$ cat config.mk
export PLATFORM = ihp-sg13g2
export DESIGN_NAME = tdm_demux_flat
export DESIGN_NICKNAME = d
export VERILOG_FILES = /design/src/rtl/tdm_demux_if.sv /design/src/rtl/tdm_demux.sv /design/src/flat_wrapper.sv
export SDC_FILE = /design/constraint.sdc
export NUM_CORES = 1
export LEC_CHECK = 0
export ABC_AREA = 0
export BUFFER_PORTS_ARGS = -buffer_cell sg13g2_buf_1
export CAP_MARGIN = 20
export CORE_MARGIN = 18
export CORE_UTILIZATION = 55
export CTS_BUF_LIST = sg13g2_buf_8
export DETAILED_ROUTE_END_ITERATION = 16
export PLACE_DENSITY_LB_ADDON = 0.25
export SYNTH_ARGS = -nofsm -noshare
export SYNTH_HDL_FRONTEND = slang
export SYNTH_SLANG_ARGS = --single-unit
$ cat constraint.sdc
create_clock -name clk -period 1.9 [get_ports clk]
set_input_delay 0 -clock clk [delete_from_list [all_inputs] [get_ports clk]]
set_output_delay 0 -clock clk [all_outputs]
set_load 0.05 [all_outputs]
$ cat src/rtl/tdm_demux_if.sv
// Stream port bundle for the TDM receive demultiplexer: serial input beats
// on one side, per-channel registers and alignment status on the other.
interface tdm_demux_if #(
  parameter int WIDTH = 8,
  parameter int SELW  = 2
);
  localparam int NCH = 2**SELW;

  logic [WIDTH-1:0]     in_data;
  logic                 in_valid;
  logic                 in_sof;
  logic [NCH*WIDTH-1:0] out_data;
  logic [NCH-1:0]       out_valid;
  logic                 frame_done;
  logic                 locked;
  logic                 sync_err;

  modport master (
    output in_data, in_valid, in_sof,
    input  out_data, out_valid, frame_done, locked, sync_err
  );

  modport slave (
    input  in_data, in_valid, in_sof,
    output out_data, out_valid, frame_done, locked, sync_err
  );
endinterface

$ cat src/rtl/tdm_demux.sv
// TDM receive demux: registers incoming beats, tracks slot alignment
// (HUNT/LOCKED) and steers each word into its channel holding register.
module tdm_demux_ch #(
  parameter int WIDTH = 8
) (
  input  logic             clk,
  input  logic             rst_n,
  input  logic             we,
  input  logic [WIDTH-1:0] d,
  output logic [WIDTH-1:0] q
);
  always_ff @(posedge clk or negedge rst_n) begin
    if (!rst_n)  q <= '0;
    else if (we) q <= d;
  end
endmodule

module tdm_demux #(
  parameter int WIDTH = 8,
  parameter int SELW  = 2
) (
  input logic         clk,
  input logic         rst_n,
  tdm_demux_if.slave  bus
);
  localparam int NCH = 2**SELW;
  localparam logic [SELW-1:0] LAST = SELW'(NCH-1);
  localparam logic [SELW-1:0] ONE  = SELW'(1);

  typedef enum logic {HUNT, LOCKED} state_t;

  state_t                          state, state_nxt;
  logic [SELW-1:0]                 cnt, cnt_nxt;
  logic                            s0_vld, s0_sof;
  logic [WIDTH-1:0]                s0_data;
  logic                            wr_en, err_nxt, fd_nxt;
  logic [SELW-1:0]                 wr_sel;
  logic [NCH-1:0]                  wr_oh;
  logic [NCH-1:0][WIDTH-1:0]       ch_q;
  logic [NCH-1:0]                  ov_q;
  logic                            fd_q, err_q, lck_q;

  // Input capture stage; the alignment FSM works on the registered beat.
  always_ff @(posedge clk or negedge rst_n) begin
    if (!rst_n) begin
      s0_vld  <= 1'b0;
      s0_sof  <= 1'b0;
      s0_data <= '0;
    end else begin
      s0_vld  <= bus.in_valid;
      s0_sof  <= bus.in_valid & bus.in_sof;
      s0_data <= bus.in_data;
    end
  end

  always_comb begin
    state_nxt = state;
    cnt_nxt   = cnt;
    wr_en     = 1'b0;
    err_nxt   = 1'b0;
    fd_nxt    = 1'b0;
    if (s0_vld) begin
      case (state)
        HUNT: if (s0_sof) begin
          wr_en     = 1'b1;
          cnt_nxt   = ONE;
          state_nxt = LOCKED;
        end
        LOCKED: begin
          if (s0_sof) begin
            // early sof abandons the partial frame but keeps lock
            wr_en   = 1'b1;
            cnt_nxt = ONE;
            err_nxt = (cnt != '0);
          end else if (cnt == '0) begin
            err_nxt   = 1'b1;
            cnt_nxt   = '0;
            state_nxt = HUNT;
          end else begin
            wr_en   = 1'b1;
            cnt_nxt = cnt + ONE;
            fd_nxt  = (cnt == LAST);
          end
        end
        default: state_nxt = HUNT;
      endcase
    end
  end

  assign wr_sel = s0_sof ? '0 : cnt;

  always_comb begin
    wr_oh = '0;
    if (wr_en) wr_oh[wr_sel] = 1'b1;
  end

  always_ff @(posedge clk or negedge rst_n) begin
    if (!rst_n) begin
      state <= HUNT;
      cnt   <= '0;
      ov_q  <= '0;
      fd_q  <= 1'b0;
      err_q <= 1'b0;
      lck_q <= 1'b0;
    end else begin
      state <= state_nxt;
      cnt   <= cnt_nxt;
      ov_q  <= wr_oh;
      fd_q  <= fd_nxt;
      err_q <= err_nxt;
      lck_q <= (state_nxt == LOCKED);
    end
  end

  for (genvar k = 0; k < NCH; k++) begin : g_ch
    tdm_demux_ch #(.WIDTH(WIDTH)) u_ch (
      .clk   (clk),
      .rst_n (rst_n),
      .we    (wr_oh[k]),
      .d     (s0_data),
      .q     (ch_q[k])
    );
  end

  assign bus.out_data   = ch_q;
  assign bus.out_valid  = ov_q;
  assign bus.frame_done = fd_q;
  assign bus.sync_err   = err_q;
  assign bus.locked     = lck_q;
endmodule

$ cat src/flat_wrapper.sv
// flat-port wrapper written by rule: the top's interface ports become plain ports
module tdm_demux_flat 
#(
  parameter int WIDTH = 8,
  parameter int SELW  = 2
)
  (clk, rst_n, bus_in_data, bus_in_valid, bus_in_sof, bus_out_data, bus_out_valid, bus_frame_done, bus_locked, bus_sync_err);
  tdm_demux_if #(.WIDTH(WIDTH), .SELW(SELW)) bus_i ();
  input logic clk;
  input logic rst_n;
  input wire logic [$bits(bus_i.in_data)-1:0] bus_in_data;
  input wire logic [$bits(bus_i.in_valid)-1:0] bus_in_valid;
  input wire logic [$bits(bus_i.in_sof)-1:0] bus_in_sof;
  output wire logic [$bits(bus_i.out_data)-1:0] bus_out_data;
  output wire logic [$bits(bus_i.out_valid)-1:0] bus_out_valid;
  output wire logic [$bits(bus_i.frame_done)-1:0] bus_frame_done;
  output wire logic [$bits(bus_i.locked)-1:0] bus_locked;
  output wire logic [$bits(bus_i.sync_err)-1:0] bus_sync_err;
  assign bus_i.in_data = bus_in_data;
  assign bus_i.in_valid = bus_in_valid;
  assign bus_i.in_sof = bus_in_sof;
  assign bus_out_data = bus_i.out_data;
  assign bus_out_valid = bus_i.out_valid;
  assign bus_frame_done = bus_i.frame_done;
  assign bus_locked = bus_i.locked;
  assign bus_sync_err = bus_i.sync_err;
  tdm_demux #(.WIDTH(WIDTH), .SELW(SELW)) u_core (.clk(clk), .rst_n(rst_n), .bus(bus_i));
endmodule
==> impl_summary.md, run 1 <==
Die
In this run the core area contains 20 standard-cell rows. The x dimension of the die is 114 um. The number of tap cells inserted is 0. Measured along the y axis, the die boundary spans 114 um. The initial core utilization is 57.3%. The number of top-level design ports is 51. The area enclosed by the die boundary is 13,100 um^2. The floorplan step defined a core boundary enclosing 5880 um^2.

Outcome
The run finished with clean final reports.

Setup path
The critical path launch point is u_core.cnt[0]$_DFFE_PN0P_. The kind of capture point of the worst setup path is a flip-flop. The highest cell delay on the worst timing path is 0.27 ns. The number of cells on the worst reg-to-reg path is 4. The number of cells on the critical path is 4. In this run the critical register-to-register path is captured at u_core.g_ch[1].u_ch.q[5]$_DFFE_PN0P_.

The startpoint of the lowest-slack register-to-register path is u_core.cnt[0]$_DFFE_PN0P_. The kind of critical path is flip-flop to flip-flop. The data required time of the critical path is 1.95 ns. STA classifies the critical path startpoint as a flip-flop.

Walking the worst path, the cells encountered are nand2_1 > nor4_2 > buf_1 > mux2_2. STA puts the critical path data arrival time at 1.29 ns. In this run the worst setup path terminates at u_core.g_ch[1].u_ch.q[5]$_DFFE_PN0P_.

The largest individual stage delay along the critical path comes from the cell nor4_2. The flop-to-flop setup slack is 0.67 ns. The buffers plus inverters on the worst setup path is 1. The cell family contributing the most delay on the critical path is simple AND/OR/NAND/NOR gates. In this run the worst path has a maximum fanout of 6.

CTS
The buffer levels on the longest clock path is 2. The H-tree was split into 3 levels. The number of CTS-inserted buffers is 9. For this design, the sink count on the clock tree is 50. The root buffer selected by CTS is buf_8. Clock-pin slew was measured on the worst setup and hold paths at 0.03 ns. The clock latency on the worst-skew pair is 0.17 ns. The CTS tree is done. The count of buffers added by post-CTS timing repair for setup is 0.

Timing
At the pin with the least slew margin, the transition time is 0.345 ns. The worst pin sits at a relative slew slack of 86.2%. The maximum frequency from static timing analysis is 810 MHz. The worst setup skew after layout is 0.00302 ns. The final setup violation count is 0. The number of max-fanout violations in the final report was 0. The count of pins over their slew limit is 0.

The post-route minimum period is 1.23 ns. The final hold slack is 0.0719 ns. Setup repair after global routing left no endpoint under its margin.

After layout, the worst path uses 65.0% of the clock period. The total count of hold-check failures in the final report is 0. After routing, the total negative slack on setup checks comes to 0 ns.

Placed design
The post-place instance area is 3720 um^2. Routability-driven placement finished with a final weighted congestion of 0.545. After legalization and detailed placement, the total HPWL measured 4040 um.

The count of port buffers added during placement is 50.

Finish
For this run, the post-layout net count is 201. The final non-filler cell area is 4130 um^2. The number of antenna diodes in the final layout is 0. The layout filler cell count is 249. The layout-stage area growth over the synthesis result is 22.7%. The post-route netlist has 10.9% of its cells at a drive strength greater than 1. The most common cell after layout, fill and taps aside is buf_1. Leaving out fill and tap cells, the most frequent cells in the layout are buf_1, dfrbpq_1, mux2_1.

Global routing
The largest net degree at the start of global routing is 9. The number of global-route vias before repair is 1,220. The global-route wire length before repair is 8500 um. The all-layer global routing usage is 6.29%. The total overflow reported by the global router is 0. The initial antenna violation count is 0.

Power and ir drop
The maximum vdd ir drop is 9870 uV. For this design the ratio of total power to cell area is 876 nW/um^2. For this design the static power due to leakage is 141 nW.

Min path
The path class of the tightest hold or removal check is input port to asynchronous set/reset pin.

Synth
After synthesis, the netlist uses 18 different library cells. The fraction of the yosys area taken by sequential cells is 72.7%. The share of the synthesized area in the top cell type is 72.7%. The number of instances in the synthesized netlist is 112. The combined area of all synthesized cells is 3370 um^2. The number of nets handed over by synthesis was 124. The library cell with the largest summed area after synthesis is dfrbpq_1. For this run, the number of Yosys warnings is 1. Synthesis inferred 50 register bits.

In this run the mean area of a mapped cell was 30.1 um^2. After synthesis, the cell types taking the most area are dfrbpq_1, mux2_1, mux2_2.

Drt
The first detailed-routing pass ran for 2 iterations. After detailed routing, the number of remaining DRC violations is 0. The detailed router finished its first iteration with 46 violations. The routed design has 5380 um of wire.

For this block, wires on Metal2 add up to 2900 um. Using the TritonRoute via totals, the vias-per-cell ratio works out to 5.61. Summed over all nets, wire length on Metal4 after detailed routing comes to 20 um. The final route contains 1,082 vias. After detailed routing, the average wire length per cell comes to 27.9 um. Once detail routing completed, the nets flagged for antenna violations numbered 0. The total length of routed Metal3 wires is 2450 um.

Run
The number of max-cap violations is 0.
-- report_power, final --
part	switching [W]	total, W	internal (W)
clock	0.000250	0.000608	0.000358
sequential	0.000129	0.00200	0.00187
combinational	0.000690	0.00101	0.000325
total	0.00107	0.00362	0.00255
-- what timing repair did --
item / in CTS / in global routing
setup endpoints to repair: 0 / 0
hold endpoints to repair: 10 / 0
gates resized for setup: 0 / 0
hold buffers: 10 / 0
-- layer usage --
layer,up-vias,global-route usage [%],share of wire [%]
Metal1,582,-,-
Metal2,498,15.8,54
Metal4,0,0,0.37
Metal5,-,0,0
Metal3,2,10.0,46
-- cell families after synthesis --
| group | share of synthesized area, % |
|---|---|
| mux | 18.3 |
| simple gates | 4.26 |
| compound gates | 1.08 |
| xor+xnor | 0.431 |
| flops | 72.7 |
| buf+inv | 3.23 |
-- worst min-delay path by stage --
stage / start / to / slack (ns) / cells after the start
after global placement: bus_in_data[6] / u_core.s0_data[6]$_DFF_PN0_ / 0.08 / 1
after CTS: rst_n / u_core.s0_data[2]$_DFF_PN0_ / 0.07 / 1
after floorplan: bus_in_data[0] / u_core.s0_data[0]$_DFF_PN0_ / 0.03 / 0
final: rst_n / u_core.g_ch[3].u_ch.q[2]$_DFFE_PN0P_ / 0.07 / 1
after global routing: rst_n / u_core.s0_data[2]$_DFF_PN0_ / 0.07 / 1
after detailed placement: bus_in_data[3] / u_core.s0_data[3]$_DFF_PN0_ / 0.08 / 1
-- worst reg2reg max path: stages, from the launching register on --
cell and delay [ns]:
dfrbpq_1 0.24, nand2_1 0.14, nor4_2 0.27, buf_1 0.24
mux2_2 0.22
-- sequential cells by signal, indices dropped and copies added, names as in the netlist --
name                   flops
u_core.s0_vld              1
u_core.bus.sync_err        1
u_core.g_ch.u_ch.q        32
u_core.s0_sof              1
u_core.bus.frame_done      1
u_core.bus.out_valid       3
u_core.cnt                 2
u_core.state               1
u_core.s0_data             8
-- cell usage after synthesis (all sizes together) --
| cell type | count |
|---|---|
| nor2 | 3 |
| dfrbpq | 50 |
| nand2b | 1 |
| nor2b | 1 |
| o21ai | 3 |
| xnor2 | 1 |
| nand2 | 6 |
| nor3 | 1 |
| buf | 5 |
| nand3b | 1 |
| a21oi | 1 |
| inv | 4 |
| and2 | 1 |
| nor4 | 1 |
| mux2 | 33 |
-- cell type report --
cell class | instances | area [um^2] | share of cell area [%]
Sequential cell | 50 | 2450 | 59.3
Multi-Input combinational cell | 53 | 809 | 19.6
Timing Repair Buffer | 71 | 608 | 14.7
Clock buffer | 9 | 212 | 5.14
Clock inverter | 6 | 32.7 | 0.790
Inverter | 4 | 21.8 | 0.527
-- per-stage QoR --
stage	utilization, %	instances	power (W)	setup WS, ns
after global placement	63.4	168	0.00301	0.682
after global routing	70.3	193	0.00378	0.516
after detailed placement	63.4	168	0.00303	0.646
after floorplan	-	112	0.00278	0.849
after CTS	70.3	193	0.00366	0.634
final	70.3	193	0.00362	0.665
Power figures use the tool's default switching activity.
==> inputs of run 2 (changes only) <==
Settings changed: ABC_AREA 0 to 1, CORE_UTILIZATION 55 to 48.
Clock period 1.9 ns to 1.1 ns, I/O delays scaled along.
==> run 2 against run 1 <==
- die area increased by 13%
- clock skew down 0.0015 ns
- maximum frequency up 26%
- first-iteration DRC count is 41% higher
- critical path depth is 1 higher
- sequential share of layout area down 2.7 points
- synthesized area rose by 4.0%
- clock power rose by 73%
- hold slack better by 0.080 ns
- cell count rose by 32%
- register-to-register slack got worse by 0.55 ns
- critical path type unchanged
- largest cell class unchanged
- largest power group unchanged
==> impl_summary.md, run 2 <==
Finish
The fraction of final layout cells sized beyond drive strength 1 is 7.84% (-3.0 points). The number of diodes is 0 (unchanged). The layout net count is 263 (+31%).

The area growth from synthesis to layout is 23.6%. The register name with the most flops is u_core.g_ch.u_ch.q. The most common cell after layout, fill and taps aside is buf_1. The layout filler cell count is 365 (+47%). The number of flip-flops in the largest register came to 32 (unchanged).

In the layout the commonest cells are buf_1, nand2_1, dfrbpq_1.

Synth
The synthesized area divided by synthesized cell count is 21.1 um^2 (-30%). The number of unique standard cell types used by synthesis came to 17 (-1). Ranked by instance count, the synthesized netlist is headed by nand2_1, dfrbpq_1, nand3_1, mux2_1, inv_1. The net count of the mapped netlist is 178 (+44%). The number of instances in the synthesized netlist is 166 (+48%). The number of warnings printed during yosys synthesis is 1 (unchanged). The most common cell in the synthesized netlist is nand2_1.

The share of the synthesized area in the top cell type is 69.9% (-2.8 points). Ranked by total cell area, the synthesized netlist is headed by dfrbpq_1, nand2_1, nand3_1. The fraction of the yosys area taken by sequential cells is 69.9% (-2.8 points).

The total of flip-flops plus latches after synthesis came to 50 (unchanged). For this run, the leading register cell type out of synthesis is dfrbpq_1. The library cell with the largest summed area after synthesis is dfrbpq_1. The combined area of all synthesized cells is 3500 um^2 (+4.0%).

Die
The x dimension of the die came to 121 um (+6.3%). The number of tap cells inserted was 0 (unchanged). The core box area is 7070 um^2 (+20%). The site row count is 22 (+10%). The initial core utilization is 49.6% (-7.7 points). The area enclosed by the die boundary is 14,700 um^2 (+13%).

The die extent in y is 121 um (+6.3%). The number of top-level design ports is 51 (unchanged).

CTS
The clock slew at the register clock pins of the worst setup and hold paths is 0.03 ns (about the same). The number of CTS-inserted buffers is 9 (unchanged). The root buffer selected by CTS is buf_8. TritonCTS built the clock tree. The clock sink count was 50 (unchanged).

The number of cells upsized or downsized after cts is 0 (unchanged). The H-tree depth is 3 (unchanged). The clock latency on the worst-skew pair is 0.17 ns (about the same). The count of buffers added by post-CTS timing repair for setup is 0 (unchanged). The buffer levels on the longest clock path came to 2 (unchanged).

Global routing
The total overflow reported by the global router is 0 (unchanged). The largest net degree at the start of global routing came to 9 (unchanged). The number of global-route vias before repair is 1,415 (+16%).

The global-route wire length before repair is 9120 um (+7.3%). The initial antenna violation count was 0 (unchanged). The all-layer global routing usage is 5.87% (-0.42 points).

Timing
The transition time of the tightest slew-check pin is 0.229 ns (-0.116 ns). Setup repair after global routing left no endpoint under its margin. The number of max-fanout violations in the final report is 0 (unchanged).

The maximum frequency from static timing analysis is 1020 MHz (+26%). The post-route minimum period came to 0.980 ns (-0.254 ns). The sum of negative setup slack is 0 ns (unchanged). The relative max-transition margin is 90.9% (+4.6 points). The worst setup skew after layout is 0.00155 ns (-0.00148 ns). The final setup violation count is 0 (unchanged).

The total count of hold-check failures in the final report is 0 (unchanged). The portion of the clock cycle consumed by the worst path in the final layout came to 89.1% (+24 points). The count of pins over their slew limit is 0 (unchanged). The final critical-path setup slack is 0.120 ns (-0.546 ns).

Setup path
The data required time of the critical path is 1.15 ns (-0.80 ns). The critical path goes through nand2_2 > nor2_2 > buf_1 > nand3_1 > nand2_1. The kind of critical path is flip-flop to flip-flop. The highest cell delay on the worst timing path is 0.21 ns (-0.06 ns). The data arrival time of the critical path came to 1.03 ns (-0.26 ns). The largest driver fanout on the critical path was 8 (+2). The number of cells on the critical path was 5 (+1). The kind of capture point of the worst setup path is a flip-flop. The number of cells on the worst reg-to-reg path is 5 (+1).

The type of origin of the critical path is a flip-flop. The kind of cell adding the most delay to the critical path is simple AND/OR/NAND/NOR gates. The buffers plus inverters on the worst setup path is 1 (unchanged).

Among all stages on the critical path, the largest delay is contributed by dfrbpq_1.

Power and ir drop
The maximum vdd ir drop is 9080 uV (-8.0%). The power density over the cells was 1390 nW/um^2 (+58%). The static power due to leakage came to 196 nW (+39%).

Drt
The detailed router's first-iteration violation count came to 65 (+41%). The detailed-routing iteration count for the pre-antenna-repair pass is 4 (+2). The number of nets still failing antenna checks after routing is 0 (unchanged). The total via count in the routed design is 1,330 (+23%).

The routed length per placed instance came to 22.7 um (-18%). The DRC violation count after routing is 0 (unchanged). The number of vias per cell is 5.22 (-7.0%). The aggregate routed wire length is 5790 um (+7.7%).

Placed design
The pre-CTS worst setup slack came to 0.132 ns (-0.515 ns). The global placement routability congestion is 0.503 (-7.7%). The half-perimeter wire length of the detailed placement result is 4460 um (+10%).

The count of port buffers added during placement is 50 (unchanged).

Run
The number of max-cap violations came to 0 (unchanged).

Min path
The tightest min-delay check is of the input port to asynchronous set/reset pin type.

Outcome
The run finished with clean final reports.
## run 2: cell type report
class | instances | area (um^2) | share of cell area (%)
flip-flops and latches | 50 | 2450 | 56.6
multi-input cells | 104 | 927 | 21.4
repair buffers | 79 | 670 | 15.5
clock buffers | 9 | 212 | 4.90
inverters | 7 | 39.9 | 0.922
clock inverters | 6 | 32.7 | 0.754
## run 2: where the power goes
group | switching (W) | internal (W)
clock | 0.000434 | 0.000618
sequential | 0.000194 | 0.00319
combinational | 0.00119 | 0.000376
total | 0.00182 | 0.00418
## run 2: stage by stage
step | utilization (%) | power, W | hold slack, ns | area [um^2] | cells
after floorplan | - | 0.00455 | 0.0322 | 3500 | 166
after global placement | 55.5 | 0.00496 | 0.0839 | 3920 | 230
after detailed placement | 55.5 | 0.00498 | 0.0837 | 3920 | 230
after CTS | 61.3 | 0.00606 | 0.173 | 4330 | 255
after global routing | 61.3 | 0.00626 | 0.173 | 4330 | 255
final | 61.3 | 0.00600 | 0.152 | 4330 | 255
## run 2: worst register-to-register path, stage delays in order (launching register included)
cell and delay [ns]:
dfrbpq_1 0.21, nand2_2 0.10, nor2_2 0.18, buf_1 0.20
nand3_1 0.12, nand2_1 0.06
## run 2: path summary, 6_finish.rpt
check	end	startpoint	slack (ns)
worst max register to register	u_core.g_ch[3].u_ch.q[1]$_DFFE_PN0P_	u_core.state$_DFFE_PN0P_	0.12
worst min-delay path	u_core.g_ch[3].u_ch.q[2]$_DFFE_PN0P_	rst_n	0.15
min in group clk	u_core.s0_data[7]$_DFF_PN0_	bus_in_data[7]	0.28
worst min register to register	u_core.g_ch[1].u_ch.q[2]$_DFFE_PN0P_	u_core.g_ch[1].u_ch.q[2]$_DFFE_PN0P_	0.29
max in group asynchronous	u_core.g_ch[0].u_ch.q[2]$_DFFE_PN0P_	rst_n	0.57
worst max-delay path	u_core.g_ch[3].u_ch.q[1]$_DFFE_PN0P_	u_core.state$_DFFE_PN0P_	0.12
## run 2: kinds of logic (layout without fill, tap and decap cells)
kind of cell | count (synthesis) | in the layout | synth area share [%]
AO/OA/AOI/OAI | 1 | 1 | 0.363
buffers and inverters | 12 | 101 | 3.63
flip-flops | 50 | 50 | 69.9
multiplexers | 8 | 8 | 4.14
AND/OR/NAND/NOR | 95 | 95 | 22.0
## run 2: what timing repair did
action / CTS / global route
hold buffers: 10 / 0
endpoints found under the hold margin: 10 / 0
endpoints found under the setup margin: 0 / 0
## run 2: per-layer routing
| layer | track usage (%) | routed length (um) |
|---|---|---|
| Metal5 | 0 | 0 |
| Metal4 | 0 | 39 |
| Metal3 | 9.81 | 2740 |
| Metal2 | 14.2 | 3010 |
